## config.mk

```make
export PLATFORM = asap7
export DESIGN_NAME = peres_cascade_ctrl_flat
export DESIGN_NICKNAME = d
export VERILOG_FILES = /design/src/rtl/peres_cascade_ctrl_if.sv /design/src/rtl/peres_cascade_ctrl.sv /design/src/flat_wrapper.sv
export SDC_FILE = /design/constraint.sdc
export NUM_CORES = 1
export LEC_CHECK = 0
export BUFFER_PORTS_ARGS = -buffer_cell BUFx3_ASAP7_75t_R
export CORE_ASPECT_RATIO = 0.9
export CORE_MARGIN = 1.2
export CORE_UTILIZATION = 62
export CORNER = BC
export CTS_CLUSTER_SIZE = 14
export DETAILED_ROUTE_END_ITERATION = 16
export GPL_ROUTABILITY_DRIVEN = 0
export PLACE_DENSITY_LB_ADDON = 0.08
export SETUP_SLACK_MARGIN = 5.0
export SYNTH_ARGS = -nofsm -noshare
export SYNTH_HDL_FRONTEND = slang
export SYNTH_SLANG_ARGS = --single-unit
```

## constraint.sdc

```tcl
# times in ps, capacitances in fF
create_clock -name clk -period 480 [get_ports clk]
set_clock_uncertainty 5 [all_clocks]
set_input_delay 72 -clock clk [delete_from_list [all_inputs] [get_ports clk]]
set_output_delay 72 -clock clk [all_outputs]
set_load 2 [all_outputs]
```

## src/rtl/peres_cascade_ctrl_if.sv

```systemverilog
// Host/consumer bundle for the reversible-gate sequencer: program load, word load,
// run control and result handshake.
interface peres_cascade_ctrl_if #(
    parameter int WIDTH = 8,
    parameter int DEPTH = 16,
    parameter int IDXW  = $clog2(WIDTH),
    parameter int OPW   = 2 + 3*IDXW,
    parameter int LENW  = $clog2(DEPTH+1)
);
    logic                     prog_we;
    logic [$clog2(DEPTH)-1:0] prog_addr;
    logic [OPW-1:0]           prog_wdata;
    logic [LENW-1:0]          prog_len;
    logic                     dir;
    logic                     load_valid;
    logic                     load_ready;
    logic [WIDTH-1:0]         load_data;
    logic                     start;
    logic                     busy;
    logic                     out_valid;
    logic                     out_ready;
    logic [WIDTH-1:0]         out_data;
    logic                     err;

    modport master (
        output prog_we, prog_addr, prog_wdata, prog_len, dir,
        output load_valid, load_data, start, out_ready,
        input  load_ready, busy, out_valid, out_data, err
    );

    modport slave (
        input  prog_we, prog_addr, prog_wdata, prog_len, dir,
        input  load_valid, load_data, start, out_ready,
        output load_ready, busy, out_valid, out_data, err
    );
endinterface

```

## src/rtl/peres_cascade_ctrl.sv

```systemverilog
// Runs a stored program of Peres / inverse-Peres / Toffoli ops over a WIDTH-line
// register, one op per clock, forward or as the exact inverse sequence.
module peres_cascade_ctrl #(
    parameter int WIDTH = 8,
    parameter int DEPTH = 16,
    parameter int IDXW  = $clog2(WIDTH),
    parameter int OPW   = 2 + 3*IDXW,
    parameter int LENW  = $clog2(DEPTH+1)
) (
    input logic                 clk,
    input logic                 rst_n,
    peres_cascade_ctrl_if.slave bus
);
    localparam int AW = $clog2(DEPTH);

    typedef enum logic [1:0] {IDLE, RUN, DONE} fsm_t;

    fsm_t             fsm;
    logic [WIDTH-1:0] lines;
    logic [AW-1:0]    pc;
    logic [LENW-1:0]  len;
    logic             rev;
    logic             busy_r;
    logic             valid_r;
    logic             ready_r;
    logic             err_r;

    logic [OPW-1:0]   prog [DEPTH];

    logic [OPW-1:0]   op;
    logic [1:0]       typ;
    logic [1:0]       eff_typ;
    logic [IDXW-1:0]  ia;
    logic [IDXW-1:0]  ib;
    logic [IDXW-1:0]  ic;
    logic             legal;
    logic [WIDTH-1:0] lines_next;
    logic [LENW-1:0]  len_start;
    logic [AW-1:0]    last_pc;

    function automatic logic op_legal(input logic [IDXW-1:0] a,
                                      input logic [IDXW-1:0] b,
                                      input logic [IDXW-1:0] c);
        return (a != b) && (a != c) && (b != c) &&
               (int'(a) < WIDTH) && (int'(b) < WIDTH) && (int'(c) < WIDTH);
    endfunction

    // Every read uses the pre-op word; only lines b and c may change.
    function automatic logic [WIDTH-1:0] apply_op(input logic [WIDTH-1:0] s,
                                                  input logic [1:0]       t,
                                                  input logic [IDXW-1:0]  a,
                                                  input logic [IDXW-1:0]  b,
                                                  input logic [IDXW-1:0]  c);
        logic [WIDTH-1:0] n;
        logic sa, sb, sc;
        n  = s;
        sa = s[a];
        sb = s[b];
        sc = s[c];
        case (t)
            2'b01: begin
                n[b] = sb ^ sa;
                n[c] = sc ^ (sa & sb);
            end
            2'b10: begin
                n[c] = sc ^ (sa & ~sb);
                n[b] = sb ^ sa;
            end
            2'b11:   n[c] = sc ^ (sa & sb);
            default: n = s;
        endcase
        return n;
    endfunction

    // Program memory is writable only while idle and is never reset.
    always_ff @(posedge clk) begin
        if (fsm == IDLE && bus.prog_we) begin
            prog[bus.prog_addr] <= bus.prog_wdata;
        end
    end

    always_comb begin
        op      = prog[pc];
        typ     = op[OPW-1:OPW-2];
        ia      = op[3*IDXW-1:2*IDXW];
        ib      = op[2*IDXW-1:IDXW];
        ic      = op[IDXW-1:0];
        legal   = op_legal(ia, ib, ic);
        // Reverse runs swap Peres and its inverse; Toffoli is self-inverse.
        eff_typ = (rev && (typ == 2'b01 || typ == 2'b10)) ? ~typ : typ;
        lines_next = legal ? apply_op(lines, eff_typ, ia, ib, ic) : lines;
        len_start  = (bus.prog_len > LENW'(DEPTH)) ? LENW'(DEPTH) : bus.prog_len;
        last_pc    = rev ? '0 : AW'(len - LENW'(1));
    end

    always_ff @(posedge clk) begin
        if (!rst_n) begin
            fsm     <= IDLE;
            lines   <= '0;
            pc      <= '0;
            len     <= '0;
            rev     <= 1'b0;
            busy_r  <= 1'b0;
            valid_r <= 1'b0;
            ready_r <= 1'b1;
            err_r   <= 1'b0;
        end else begin
            case (fsm)
                IDLE: begin
                    if (bus.load_valid && ready_r) begin
                        lines <= bus.load_data;
                    end
                    if (bus.start) begin
                        len     <= len_start;
                        rev     <= bus.dir;
                        err_r   <= 1'b0;
                        ready_r <= 1'b0;
                        if (len_start == '0) begin
                            fsm     <= DONE;
                            valid_r <= 1'b1;
                        end else begin
                            fsm    <= RUN;
                            busy_r <= 1'b1;
                            pc     <= bus.dir ? AW'(len_start - LENW'(1)) : '0;
                        end
                    end
                end
                RUN: begin
                    lines <= lines_next;
                    if (!legal) begin
                        err_r <= 1'b1;
                    end
                    if (pc == last_pc) begin
                        fsm     <= DONE;
                        busy_r  <= 1'b0;
                        valid_r <= 1'b1;
                    end else begin
                        pc <= rev ? pc - AW'(1) : pc + AW'(1);
                    end
                end
                DONE: begin
                    if (bus.out_ready) begin
                        fsm     <= IDLE;
                        valid_r <= 1'b0;
                        ready_r <= 1'b1;
                    end
                end
                default: fsm <= IDLE;
            endcase
        end
    end

    assign bus.load_ready = ready_r;
    assign bus.busy       = busy_r;
    assign bus.out_valid  = valid_r;
    assign bus.out_data   = lines;
    assign bus.err        = err_r;
endmodule

```

## src/flat_wrapper.sv

```systemverilog
// flat-port wrapper written by rule: the top's interface ports become plain ports
module peres_cascade_ctrl_flat 
#(
    parameter int WIDTH = 8,
    parameter int DEPTH = 16,
    parameter int IDXW  = $clog2(WIDTH),
    parameter int OPW   = 2 + 3*IDXW,
    parameter int LENW  = $clog2(DEPTH+1)
)
  (clk, rst_n, bus_prog_we, bus_prog_addr, bus_prog_wdata, bus_prog_len, bus_dir, bus_load_valid, bus_load_data, bus_start, bus_out_ready, bus_load_ready, bus_busy, bus_out_valid, bus_out_data, bus_err);
  peres_cascade_ctrl_if #(.WIDTH(WIDTH), .DEPTH(DEPTH), .IDXW(IDXW), .OPW(OPW), .LENW(LENW)) bus_i ();
  input logic clk;
  input logic rst_n;
  input wire logic [$bits(bus_i.prog_we)-1:0] bus_prog_we;
  input wire logic [$bits(bus_i.prog_addr)-1:0] bus_prog_addr;
  input wire logic [$bits(bus_i.prog_wdata)-1:0] bus_prog_wdata;
  input wire logic [$bits(bus_i.prog_len)-1:0] bus_prog_len;
  input wire logic [$bits(bus_i.dir)-1:0] bus_dir;
  input wire logic [$bits(bus_i.load_valid)-1:0] bus_load_valid;
  input wire logic [$bits(bus_i.load_data)-1:0] bus_load_data;
  input wire logic [$bits(bus_i.start)-1:0] bus_start;
  input wire logic [$bits(bus_i.out_ready)-1:0] bus_out_ready;
  output wire logic [$bits(bus_i.load_ready)-1:0] bus_load_ready;
  output wire logic [$bits(bus_i.busy)-1:0] bus_busy;
  output wire logic [$bits(bus_i.out_valid)-1:0] bus_out_valid;
  output wire logic [$bits(bus_i.out_data)-1:0] bus_out_data;
  output wire logic [$bits(bus_i.err)-1:0] bus_err;
  assign bus_i.prog_we = bus_prog_we;
  assign bus_i.prog_addr = bus_prog_addr;
  assign bus_i.prog_wdata = bus_prog_wdata;
  assign bus_i.prog_len = bus_prog_len;
  assign bus_i.dir = bus_dir;
  assign bus_i.load_valid = bus_load_valid;
  assign bus_i.load_data = bus_load_data;
  assign bus_i.start = bus_start;
  assign bus_i.out_ready = bus_out_ready;
  assign bus_load_ready = bus_i.load_ready;
  assign bus_busy = bus_i.busy;
  assign bus_out_valid = bus_i.out_valid;
  assign bus_out_data = bus_i.out_data;
  assign bus_err = bus_i.err;
  peres_cascade_ctrl #(.WIDTH(WIDTH), .DEPTH(DEPTH), .IDXW(IDXW), .OPW(OPW), .LENW(LENW)) u_core (.clk(clk), .rst_n(rst_n), .bus(bus_i));
endmodule
```

Word level (Yosys, flattened, before mapping):

Memory sizes are Yosys's and may differ from the RTL's. A register that Yosys moved wholly into a read port is not among the register bits.
Index checks and enable logic that the tools add are counted.

* output and inout bits: 12
* memories: 1
* register bits: 23
* bits of input ports: 35
* bits in writable memories: 176
* word-level logic and storage cells: 120

* muxes and demuxes: 51
* reductions and logical operators: 21
* magnitude comparators: 6
* eq/ne operators: 21
* bitwise gates (word level): 7
* $add $sub $neg: 4

Memories
* u_core.prog: depth 16, bits a word 11, rd ports 1, clocked after memory_dff 1, wr ports 1, RTL line peres_cascade_ctrl.sv:28 `logic [OPW-1:0] prog [DEPTH];`

Operator list (number)
* bitwise mux 8 bit: 5
* two-way mux 4 bit: 8
* one-hot mux 8 bit (3 select lines): 1
* two-way mux 1 bit: 17
* two-way mux 8 bit: 2
* one-hot mux 8 bit (2 select lines): 1
* inequality test 2 bit (second input constant): 7
* less-than comparator 3 x 4 -> 1 bit (second input constant): 3
* AND reduction 4 bit: 3
* subtractor 4 x 1 -> 4 bit (second input constant): 3
* two-way mux 2 bit: 5
* binary-select mux 1 bit (select 3 bit): 3
* inequality test 3 bit: 3
* AND reduction 3 bit: 3
* == test 2 bit (second input constant): 4
* one-hot mux 4 bit (2 select lines): 1
* logical AND 1 bit: 7
* demux 1 bit (select 3 bit): 2
* == test 2 x 1 -> 1 bit (second input constant): 3
* greater-or-equal comparator 3 x 1 -> 1 bit (second input constant): 2
* one-hot mux 1 bit (2 select lines): 3
* one-hot mux 2 bit (3 select lines): 1
* > comparator 5 bit (second input constant): 1
* zero test 5 bit: 1
* 16 further kinds: 21

Longest topological paths before layout:

Gate-level depths: netlist (run 1).

* depth after elaboration: 10
* gate-level depth with buffers: 15
* mapped depth without buffers: 12

Worst setup path before layout (run 1):

No wires, ideal clock.

* path kind: reg2reg
* start point: register with a tool-made name
* end point: register u_core.lines[4], in the netlist u_core.bus.out_data[4]
* clock period less this slack: 370.9 ps
* data required time: 459.7 ps
* arrival: 350.6 ps
* library setup time: 15.3 ps
* path slack: 109.1 ps
* cell stages (with the launch flop): 15
* path buffers: 2
* cells stage by stage: DFFHQNx1 > BUFx12f > BUFx12f > NAND2x1 > OA211x2 > OR4x1 > AND3x2 > AO21x1 > OAI22x1 > AOI211x1 > XOR2x2 > OA21x2 > AO31x2 > AO21x1 > AO32x2

RTL lines
* end signal, assigned: RTL line peres_cascade_ctrl.sv:111 `lines <= bus.load_data;`
* end signal, assigned: RTL line peres_cascade_ctrl.sv:129 `lines <= lines_next;`
* end, declared: RTL line peres_cascade_ctrl.sv:19 `logic [WIDTH-1:0] lines;`

==> results of run 1 <==
-- stage by stage --
stage	hold WS [ps]	util [%]	cell area, µm²
6_report	18.0	65.8	169
5_1_grt	15.3	65.8	169
4_1_cts	16.6	65.8	169
3_5_place_dp	31.1	63.6	164
3_3_place_gp	31.6	63.6	164
2_1_floorplan	30.1	-	163
-- state kept, by name (all words and copies together) (netlist names), named ones only --
name                   flops
u_core.bus.out_data        8
u_core.len                 4
u_core.pc                  4
u_core.bus.load_ready      1
u_core.prog              176
u_core.fsm                 2
u_core.bus.busy            1
u_core.bus.out_valid       1
u_core.rev                 1
u_core.bus.err             1
-- kinds of logic after synthesis --
kind of cell / after synthesis
AOI/OAI and AO/OA: 463
xor gates and xnor gates: 19
adders and majority gates: 1
buffers and inverters: 196
DFF: 203
and+or+nand+nor: 432
-- path summary, 6_finish.rpt --
kind,startpoint,end
min,bus_dir,u_core.rev
max reg2reg,register,u_core.bus.out_data[1]
max,register,u_core.bus.out_data[1]
min reg2reg,u_core.prog[9][7],u_core.prog[9][7]
-- worst reg2reg max path, delay by kind of cell, from the launching register on --
family	cells	stage delay, ps
AND/OR/NAND/NOR	4	126
XOR/XNOR	1	31
AO/OA/AOI/OAI	5	180
flip-flops	1	60
buffers and inverters	1	25
-- synthesized netlist by cell type, drive strengths merged, types with 7 or more instances --
cell type / n / area (µm²)
OR2: 14 / 1.22
AO32: 9 / 1.11
OA211: 85 / 9.91
OAI21: 18 / 2.10
OA21: 123 / 12.6
BUF: 93 / 7.68
AOI21: 11 / 1.28
AO22: 8 / 1.05
INV: 103 / 4.53
AND2: 49 / 4.29
AO221: 8 / 1.17
OR4: 7 / 0.714
AND3: 32 / 2.83
AO21: 167 / 14.6
DFFHQN: 203 / 59.2
XNOR2: 17 / 2.73
NAND2: 169 / 14.8
OA33: 10 / 1.46
NOR2: 121 / 10.6
OR3: 29 / 2.54
-- cell type report --
class / instances / area share [%]
multi-input cells: 915 / 54.2
flip-flops and latches: 203 / 35.0
clock buffers: 33 / 3.26
repair buffers: 56 / 2.96
inverters: 103 / 2.68
well taps: 112 / 1.93
-- power by group through the flow --
stage	clock network (W)	registers [W]	logic [W]
finish	0.000516	0.00125	0.00175
global route	0.000539	0.00126	0.00182
global placement	0	0.00127	0.00172
detailed placement	0	0.00126	0.00173
floorplan	0	0.00124	0.00160
CTS	0.000519	0.00125	0.00173
-- layer usage --
metal	vias up	global-route usage, %
M1	4474	-
M2	6296	30.6
M3	754	21.9
M4	71	1.93
M5	0	2.36
M6	0	0
M7	-	0
==> results.md, run 1 <==
- Row count: 56
- Post-Synthesis Cells: 1,314
- DPL Wire Length: 2250 µm
- Endpoints failing hold: 0
- Final setup violation count: 0
- Crit-path max cell delay: 60 ps
- Vias per std cell: 8.15
- Commonest cells after routing, fill and taps aside: 202 x DFFHQNx1, 169 x NAND2x1, 166 x AO21x1, 123 x OA21x2, 121 x NOR2x1
- M3 wire length: 1550 µm
- Initial Util: 63.4%
- Reg2reg path depth: 11
- Vias in the first global route: 10,000
- Tot Pwr: 0.00351 W
- Ant diodes: 0
- Hold Path Class: input pin to register
- Seq/Total Area, Yosys: 36.3%
- Leak: 104 nW
- Nets: 1,339
- CP top delay family: compound AO/OA/AOI/OAI gates
- Syn_area_per_cell: 0.124 µm²
- Syn nets: 1,350
- CP endpoint kind: register
- Crit path required time: 540 ps
- Max Cap Viol: 0
- Place WS: 61.7 ps
- Sw Pwr: 0.00124 W
- H-tree depth: 1
- CP max FO: 48
- Slew Viols, Final: 0
- Startpoint Class: register
- WP depth: 11
- Clock latency on the worst-skew pair: 71 ps
- Io pins: 47
- Min cycle time layout: 433 ps
- Multi-input logic area: 91.6 µm²
- Hold Crit Depth: 2
- Synth Warn #: 1
- Full die area: 347 µm²
- Post-synthesis cell area: 163 µm²
- Global-route wire length before repair: 5310 µm
- Sequential Power Share: 35.5%
- Slew @ Worst Pin: 182 ps
- Main combinational cell family by area after synthesis: compound AO/OA/AOI/OAI gates
- Crit-path cells: BUFx6f -> OA211x2 -> OA33x2 -> NAND2x1 -> XNOR2x2 -> OR4x1 -> OA21x2 -> NAND2x1 -> NOR2x1 -> OA211x2 -> AO21x2
- Internal: 0.00228 W
- Vias: 11,600
- CTS tree: built
- Post-synthesis compound-gate area fraction: 30.6%
- Xor-xnor portion of the synthesized cell area: 1.87%
- Hold buffer count at CTS: 0
- Clock root buffer master: BUFx4
- Ys async rst share: 0%
- Die W: 19.5 µm
- Setup ws final: 46.9 ps
- Post-synthesis adder-cell area fraction: 0.125%
- Slew margin rel.: 43.1%
- Max VDD drop: 0.00534 V
- # Post-CTS Setup Buffers: 0
- DRC viols: 0
- RSZ-0062 raised after global routing: no
- Clock sink count: 203
- Pwr Density: 20,800 nW/µm²
- Clock power share: 14.7%
- Gr usage total: 11.6%
- Fmax: 2310 MHz
- Total CTS buffers: 24
- Antenna viol nets, final: 0
- Global route overflow: 0
- Core box area: 257 µm²
- Routed length on M2: 1440 µm
- Fill cells: 1,400
- R2R Setup Slk: 47 ps
- Sw Ratio: 35.2%
- Fin Setup TNS: 0 ps
- Sequential Area: 59.2 µm²
- Area Overhead vs Synth: 3.76%
- Combinational group share of total power: 49.8%
- Wire per inst: 2.41 µm
- Worst path bufs/invs: 1
- Commonest non-fill, non-tap cell in the layout: DFFHQNx1
- Period utilization: 90.2%
- 1st-pass router iterations: 4
- Initial DRC Count: 238
- Drt total wl: 3430 µm
- DIE HEIGHT: 17.8 µm
- Post-synthesis simple-gate area fraction: 23.6%
- Netlist cell types: 43
- Clock transition at path regs: 12 ps
- Crit path DAT: 493 ps
- WS Path Type: register to register
- M4 wire length: 349 µm
- Dominant synthesized flop cell: DFFHQNx1
- Slowest cell on the critical path: DFFHQNx3
- Ratio of cells with drive above 1 in the final layout: 31.6%
- Top Metal Used: M5
- Status: finished, final reports clean
- Placed insts: 1,389
- Port Buf Inserts: 46
- FF+latch count, synth: 203
- Non-filler instance count after layout: 1,422
- Post-CTS sizing: 0
- Pin count of the biggest net entering global routing: 66
- Worst-case clock buffer depth: 3
(Power assumes the default switching activity.)
==> run 2: changes to the inputs <==
--- a/config.mk
+++ b/config.mk
@@ -5,13 +5,13 @@
 export SDC_FILE = /design/constraint.sdc
 export NUM_CORES = 1
 export LEC_CHECK = 0
-export BUFFER_PORTS_ARGS = -buffer_cell BUFx3_ASAP7_75t_R
 export CORE_ASPECT_RATIO = 0.9
 export CORE_MARGIN = 1.2
-export CORE_UTILIZATION = 62
+export CORE_UTILIZATION = 64
 export CORNER = BC
 export CTS_CLUSTER_SIZE = 14
 export DETAILED_ROUTE_END_ITERATION = 16
+export DONT_BUFFER_PORTS = 1
 export GPL_ROUTABILITY_DRIVEN = 0
 export PLACE_DENSITY_LB_ADDON = 0.08
 export SETUP_SLACK_MARGIN = 5.0
==> run 2 against run 1 <==
Clock power is 4.3% lower. First-iteration DRC count up 29%. Sequential share of layout area is 0.41 points higher. Register-to-register slack improved by 11 ps. Critical path type unchanged. Critical path depth grew 1. Clock-buffer cell count rose by 4. Combinational power is essentially flat. Worst setup slack gained 11 ps. Routed wire length is 4.0% higher. Via count rose by 1.7%. Global-route usage is 0.93 points higher. Maximum frequency increased by 2.5%.
==> results.md, run 2 (same netlist as run 1, synthesis figures left out) <==
- Port Buf Inserts: 0 (-100%)
- Core box area: 249 µm² (-3.3%)
- Slew margin rel.: 40.9% (-2.2 points)
- Min cycle time layout: 423 ps (-10.5 ps)
- Wire per inst: 2.53 µm (+4.8%)
- Vias in the first global route: 10,000 (-0.17%)
- CP max FO: 45 (-6.3%)
- 1st-pass router iterations: 5 (+1)
- Sw Ratio: 35.5% (+0.30 points)
- Full die area: 337 µm² (-2.7%)
- Final core occ: 67.3% (+1.5 points)
- Clock power share: 14.3% (-0.4 points)
- Pin count of the biggest net entering global routing: 46 (-30%)
- WS Path Type: register to register
- Endpoints failing hold: 0 (unchanged)
- Startpoint Class: register
- Sw Pwr: 0.00123 W (-0.62%)
- Internal: 0.00223 W (-1.9%)
- Leak: 102 nW (-2.2%)
- CTS tree: built
- Io pins: 47 (unchanged)
- Area Overhead vs Synth: 2.57%
- Max reg flops: 176 (unchanged)
- Pwr Density: 20,700 nW/µm² (-0.32%)
- Row count: 55 (-1.8%)
- Period utilization: 88.0% (-2.2 points)
- Gr usage total: 12.6% (+0.93 points)
- Nets: 1,325 (-1.0%)
- Max VDD drop: 0.00604 V (+13%)
- Vias: 11,800 (+1.7%)
- # Post-CTS Setup Buffers: 0 (unchanged)
- DPL Wire Length: 2240 µm (-0.82%)
- Antenna viol nets, final: 0 (unchanged)
- Initial DRC Count: 306 (+29%)
- Global-route wire length before repair: 5390 µm (+1.5%)
- Commonest non-fill, non-tap cell in the layout: DFFHQNx1
- Total CTS buffers: 24 (unchanged)
- Slew @ Worst Pin: 189 ps (+6.97 ps)
- Clock latency on the worst-skew pair: 71 ps (about the same)
- H-tree depth: 1 (unchanged)
- Clock transition at path regs: 12 ps (about the same)
- Commonest cells after routing, fill and taps aside: 202 x DFFHQNx1, 169 x NAND2x1, 166 x AO21x1, 123 x OA21x2, 121 x NOR2x1
- DRC viols: 0 (unchanged)
- Post-CTS sizing: 0 (unchanged)
- Sequential Power Share: 36.0% (+0.5 points)
- Clock root buffer master: BUFx4
- Crit path required time: 536 ps (-4 ps)
- Worst-case clock buffer depth: 3 (unchanged)
- Max Cap Viol: 0 (unchanged)
- Die W: 19.2 µm (-1.4%)
- Status: finished, final reports clean
- Ant diodes: 0 (unchanged)
- Vias per std cell: 8.35 (+2.4%)
- Crit path DAT: 478 ps (-15 ps)
- Fin Setup TNS: 0 ps (unchanged)
- CP endpoint kind: register
- R2R Setup Slk: 57 ps (+11 ps)
- Ratio of cells with drive above 1 in the final layout: 31.1% (-0.47 points)
- Hold Path Class: input pin to register
- RSZ-0062 raised after global routing: no
- Initial Util: 65.6% (+2.2 points)
- Slew Viols, Final: 0 (unchanged)
- Final setup violation count: 0 (unchanged)
- Clock sink count: 203 (unchanged)
- Reg with most FFs: u_core.prog
- Drt total wl: 3570 µm (+4.0%)
- Combinational group share of total power: 49.7% (about the same)
- Global route overflow: 0 (unchanged)
- Fmax: 2370 MHz (+2.5%)
- DIE HEIGHT: 17.5 µm (-1.4%)
==> run 2: cell count changes in the layout (fill, tap and decap cells not counted), sizes merged <==
cell | previous run | this run
INV | 103 | 104
BUF | 89 | 79
==> run 2: worst paths after layout <==
kind / from / depth (start not counted) / endpoint
worst max-delay path: register / 12 / u_core.bus.out_data[3]
worst min-delay path: rst_n / 1 / u_core.bus.out_data[3]
worst max register to register: register / 12 / u_core.bus.out_data[3]
worst min register to register: u_core.prog[9][7] / 1 / u_core.prog[9][7]
==> run 2: worst max-delay path, stage by stage, from the launching register on <==
cell,delay (ps)
DFFHQNx3,65
BUFx6f,30
OA211x2,37
OA33x2,39
NAND2x1,38
OA21x2,25
AOI211x1,15
AO22x1,24
XOR2x2,32
OA21x2,24
AO31x2,21
AO21x1,13
AO32x2,20
==> run 2: power by group through the flow <==
stage	logic (W)	clock network (W)	registers, W
3_3_place_gp	0.00167	0	0.00127
4_1_cts	0.00170	0.000496	0.00125
3_5_place_dp	0.00168	0	0.00127
2_1_floorplan	0.00160	0	0.00124
5_1_grt	0.00179	0.000517	0.00126
6_report	0.00172	0.000494	0.00125
==> run 2: cell type report <==
| class | instances | area [µm²] |
|---|---|---|
| clock inverters | 1 | 0.0729 |
| repair buffers | 42 | 3.28 |
| multi-input cells | 915 | 91.6 |
| flip-flops and latches | 203 | 59.2 |
| clock buffers | 37 | 5.28 |
| inverters | 103 | 4.53 |
| fillers | 1350 | 81.3 |
| well taps | 110 | 3.21 |
==> run 2: through the flow <==
step | area [µm²] | hold WS (ps) | cells | setup slack, ps | power, W
floorplan | 163 | 30.1 | 1314 | 109 | 0.00284
global placement | 160 | 32.4 | 1342 | 66.6 | 0.00294
detailed placement | 160 | 32.5 | 1342 | 63.4 | 0.00295
CTS | 167 | 0.0974 | 1408 | 64.6 | 0.00345
global route | 167 | 0.871 | 1411 | 50.5 | 0.00357
finish | 167 | 5.13 | 1411 | 57.4 | 0.00346
==> run 2: repair_timing <==
item	in CTS	in global routing
hold buffers	28	3
endpoints found under the setup margin	0	0
endpoints found under the hold margin	113	10
==> run 2: layer usage <==
| layer | wire (µm) | up-vias | GRT usage [%] |
|---|---|---|---|
| M1 | - | 4451 | - |
| M2 | 1390 | 6468 | 31.5 |
| M3 | 1670 | 790 | 24.9 |
| M4 | 419 | 78 | 2.59 |
| M5 | 84 | 0 | 2.03 |
| M6 | 0 | 0 | 0 |
| M7 | 0 | - | 0 |
==> run 3: changes to the inputs <==
--- a/config.mk
+++ b/config.mk
@@ -5,6 +5,7 @@
 export SDC_FILE = /design/constraint.sdc
 export NUM_CORES = 1
 export LEC_CHECK = 0
+export ABC_AREA = 1
 export CORE_ASPECT_RATIO = 0.9
 export CORE_MARGIN = 1.2
 export CORE_UTILIZATION = 64
==> run 3 against run 2 <==
Synthesized cell count is 11% higher. Maximum frequency rose by 3.6%. Flip-flop and latch count stayed put. Final area is 6.9% higher. Cell count up 9.1%. Critical path type unchanged. Largest power group unchanged.
==> results.md, run 3 <==
- Status: finished, final reports clean
- Synth Warn #: 1 (unchanged)
- Post-synthesis simple-gate area fraction: 25.0% (+1.4 points)
- Sw Pwr: 0.00126 W (+2.7%)
- Hold WS: 6.52 ps (+1.39 ps)
- DRC viols: 0 (unchanged)
- Commonest cells in the netlist: 236 x NAND2x1, 203 x DFFHQNx1, 170 x OA21x2
- Slowest cell on the critical path: DFFHQNx2
- Clock sink count: 203 (unchanged)
- Xor-xnor portion of the synthesized cell area: 1.55% (-0.32 points)
- CTS tree: built
- H-tree depth: 1 (unchanged)
- Global route overflow: 0 (unchanged)
- Fmax: 2450 MHz (+3.6%)
- Main combinational cell family by area after synthesis: compound AO/OA/AOI/OAI gates
- Drt total wl: 3620 µm (+1.4%)
- Slew @ Worst Pin: 178 ps (-10.7 ps)
- Total CTS buffers: 24 (unchanged)
- Startpoint Class: register
- Place WS: 83.4 ps (+20.0 ps)
- Sw Ratio: 39.6% (+4.1 points)
- DIE HEIGHT: 18.2 µm (+3.5%)
- Synth top area cells: DFFHQNx1 34%, NAND2x1 12%, OA21x2 9.8%
- Clock transition at path regs: 12 ps (about the same)
- M4 wire length: 409 µm (-2.4%)
- Io pins: 47 (unchanged)
- Leak: 107 nW (+5.1%)
- Crit path DAT: 460 ps (-18 ps)
- RSZ-0062 raised after global routing: no
- Hold Path Class: input pin to register
- Vias: 12,200 (+3.1%)
- Slew margin rel.: 44.3% (+3.3 points)
- Crit-path max cell delay: 53 ps (-12 ps)
- Vias in the first global route: 10,700 (+6.5%)
- CP endpoint kind: register
- Worst Setup EP: u_core.bus.out_data[6]
- Reg2reg path depth: 15 (+3)
- Min cycle time layout: 408 ps (-14.7 ps)
- Worst R2R End: u_core.bus.out_data[6]
- Internal: 0.00193 W (-14%)
- Post-synthesis adder-cell area fraction: 0.116% (-0.0095 points)
- Max reg flops: 176 (unchanged)
- Initial Util: 65.7% (+0.12 points)
- Nets: 1,446 (+9.1%)
- Gr usage total: 12.1% (-0.46 points)
- Period utilization: 85.0% (-3.1 points)
- Reg with most FFs: u_core.prog
- Row count: 57 (+3.6%)
- Clock root buffer master: BUFx4
- Post-synthesis compound-gate area fraction: 31.5% (+0.85 points)
- Endpoints failing hold: 0 (unchanged)
- Crit-path cells: BUFx3 -> AO21x1 -> AO21x1 -> AO21x1 -> AO21x1 -> NAND2x1 -> NAND2x1 -> NAND2x1 -> NAND2x2 -> INVx1 -> OA21x2 -> AOI21x1 -> OAI21x1 -> OAI21x1 -> AOI21x1
- CP max FO: 52 (+16%)
- R2R Setup Slk: 72 ps (+15 ps)
- Area Overhead vs Synth: 1.36%
- Wire per inst: 2.35 µm (-7.1%)
- Ys async rst share: 0% (unchanged)
- Core box area: 268 µm² (+8.0%)
- CP top delay family: compound AO/OA/AOI/OAI gates
- Worst-case clock buffer depth: 3 (unchanged)
- Fin Setup TNS: 0 ps (unchanged)
- Ratio of cells with drive above 1 in the final layout: 21.2% (-9.9 points)
- Multi-input logic area: 102 µm² (+12%)
- Sequential Area: 59.2 µm² (about the same)
- Placed cell areas: 172 µm² (+7.4%)
- Post-synthesis cell area: 176 µm² (+8.2%)
- Leading area contributor after synthesis: DFFHQNx1
- Syn nets: 1,488 (+10%)
- Top cell type's share of synthesized area: 33.6% (-2.7 points)
- 1st-pass router iterations: 4 (-1)
- WS Path Type: register to register
- Max Cap Viol: 0 (unchanged)
- Clock latency on the worst-skew pair: 75 ps (+3 ps)
- Worst path bufs/invs: 2 (+1)
- Full die area: 361 µm² (+7.1%)
- Clock power share: 16.4% (+2.1 points)
- FF+latch count, synth: 203 (unchanged)
- DPL Wire Length: 2330 µm (+4.3%)
- Antenna viol nets, final: 0 (unchanged)
- Top-count cell post-synth: NAND2x1
- # Post-CTS Setup Buffers: 0 (unchanged)
- Sequential Power Share: 35.1% (-0.9 points)
- Crit path required time: 532 ps (-3 ps)
- Combinational group share of total power: 48.5% (-1.2 points)
- Seq/Total Area, Yosys: 33.6% (-2.7 points)
- Die W: 19.9 µm (+3.5%)
- Vias per std cell: 7.89 (-5.5%)
- WP depth: 15 (+3)
- Final Cell Area: 179 µm² (+6.9%)
- Top cell by count, worst path: AO21x1
- Ant diodes: 0 (unchanged)
- Final setup violation count: 0 (unchanged)
- Post-Synthesis Cells: 1,452 (+11%)
- Global-route wire length before repair: 5600 µm (+3.8%)
- Initial DRC Count: 204 (-33%)
- Commonest non-fill, non-tap cell in the layout: NAND2x1
- Dominant synthesized flop cell: DFFHQNx1
- Setup ws final: 72.1 ps (+14.7 ps)
- M3 wire length: 1590 µm (-5.1%)
- Pin count of the biggest net entering global routing: 76 (+65%)
- Pwr Density: 17,800 nW/µm² (-14%)
- Port Buf Inserts: 0 (unchanged)
- Slew Viols, Final: 0 (unchanged)
- Syn_area_per_cell: 0.121 µm² (-2.1%)
- Fill cells: 1,526 (+13%)
- Netlist cell types: 35 (-19%)
- Max VDD drop: 0.00460 V (-24%)
- Routed length on M2: 1530 µm (+9.9%)
- Commonest cells after routing, fill and taps aside: 236 x NAND2x1, 202 x DFFHQNx1, 170 x OA21x2, 163 x AO21x1, 136 x NOR2x1
==> run 3: stage by stage <==
step / instances / utilization [%] / total power [W]
floorplan: 1452 / - / 0.00258
global placement: 1481 / 63.9 / 0.00265
detailed placement: 1481 / 63.9 / 0.00266
CTS: 1537 / 66.5 / 0.00318
global route: 1540 / 66.6 / 0.00329
finish: 1540 / 66.6 / 0.00319
==> run 3: what timing repair did <==
item | CTS | global route
hold endpoints to repair | 141 | 7
resized for setup | 0 | 0
hold buffers | 14 | 3
==> run 3: final cells by class <==
type	instances	area share, %
Inverter	133	3.35
Multi-Input combinational cell	1026	57.3
Sequential cell	203	33.1
Timing Repair Buffer	22	0.970
Clock buffer	40	3.16
Tap cell	114	1.86
Clock inverter	2	0.236
==> run 3: routing by layer <==
layer	track usage (%)	vias to the layer above	share of wire (%)
M1	-	4684	-
M2	32.6	6699	42
M3	22.2	694	44
M4	2.53	79	11
M5	1.80	0	2.5
M6	0	0	0
M7	0	-	0
==> run 3: power by group through the flow <==
stage	sequential, W	combinational (W)	clock, W
2_1_floorplan	0.00112	0.00146	0
3_3_place_gp	0.00114	0.00151	0
3_5_place_dp	0.00114	0.00153	0
4_1_cts	0.00112	0.00154	0.000525
5_1_grt	0.00113	0.00161	0.000546
6_report	0.00112	0.00155	0.000524
==> run 3: worst min-delay path by stage <==
stage | from | end | slack (ps) | cells past startpoint
after floorplan | u_core.bus.load_ready | u_core.bus.load_ready | 29 | 1
after global placement | u_core.bus.load_ready | u_core.bus.load_ready | 30 | 1
after detailed placement | u_core.bus.load_ready | u_core.bus.load_ready | 30 | 1
after global routing | rst_n | u_core.pc[0] | 2 | 2
after CTS | rst_n | u_core.pc[1] | 0.6 | 2
final | rst_n | u_core.pc[0] | 7 | 2
==> run 3: kinds of logic (layout without fill, tap and decap cells) <==
kind of cell	after synthesis	after routing
and+or+nand+nor	473	473
buffers and inverters	223	197
adders and majority gates	1	1
DFF	203	203
xor gates and xnor gates	17	17
AOI/OAI and AO/OA	535	535
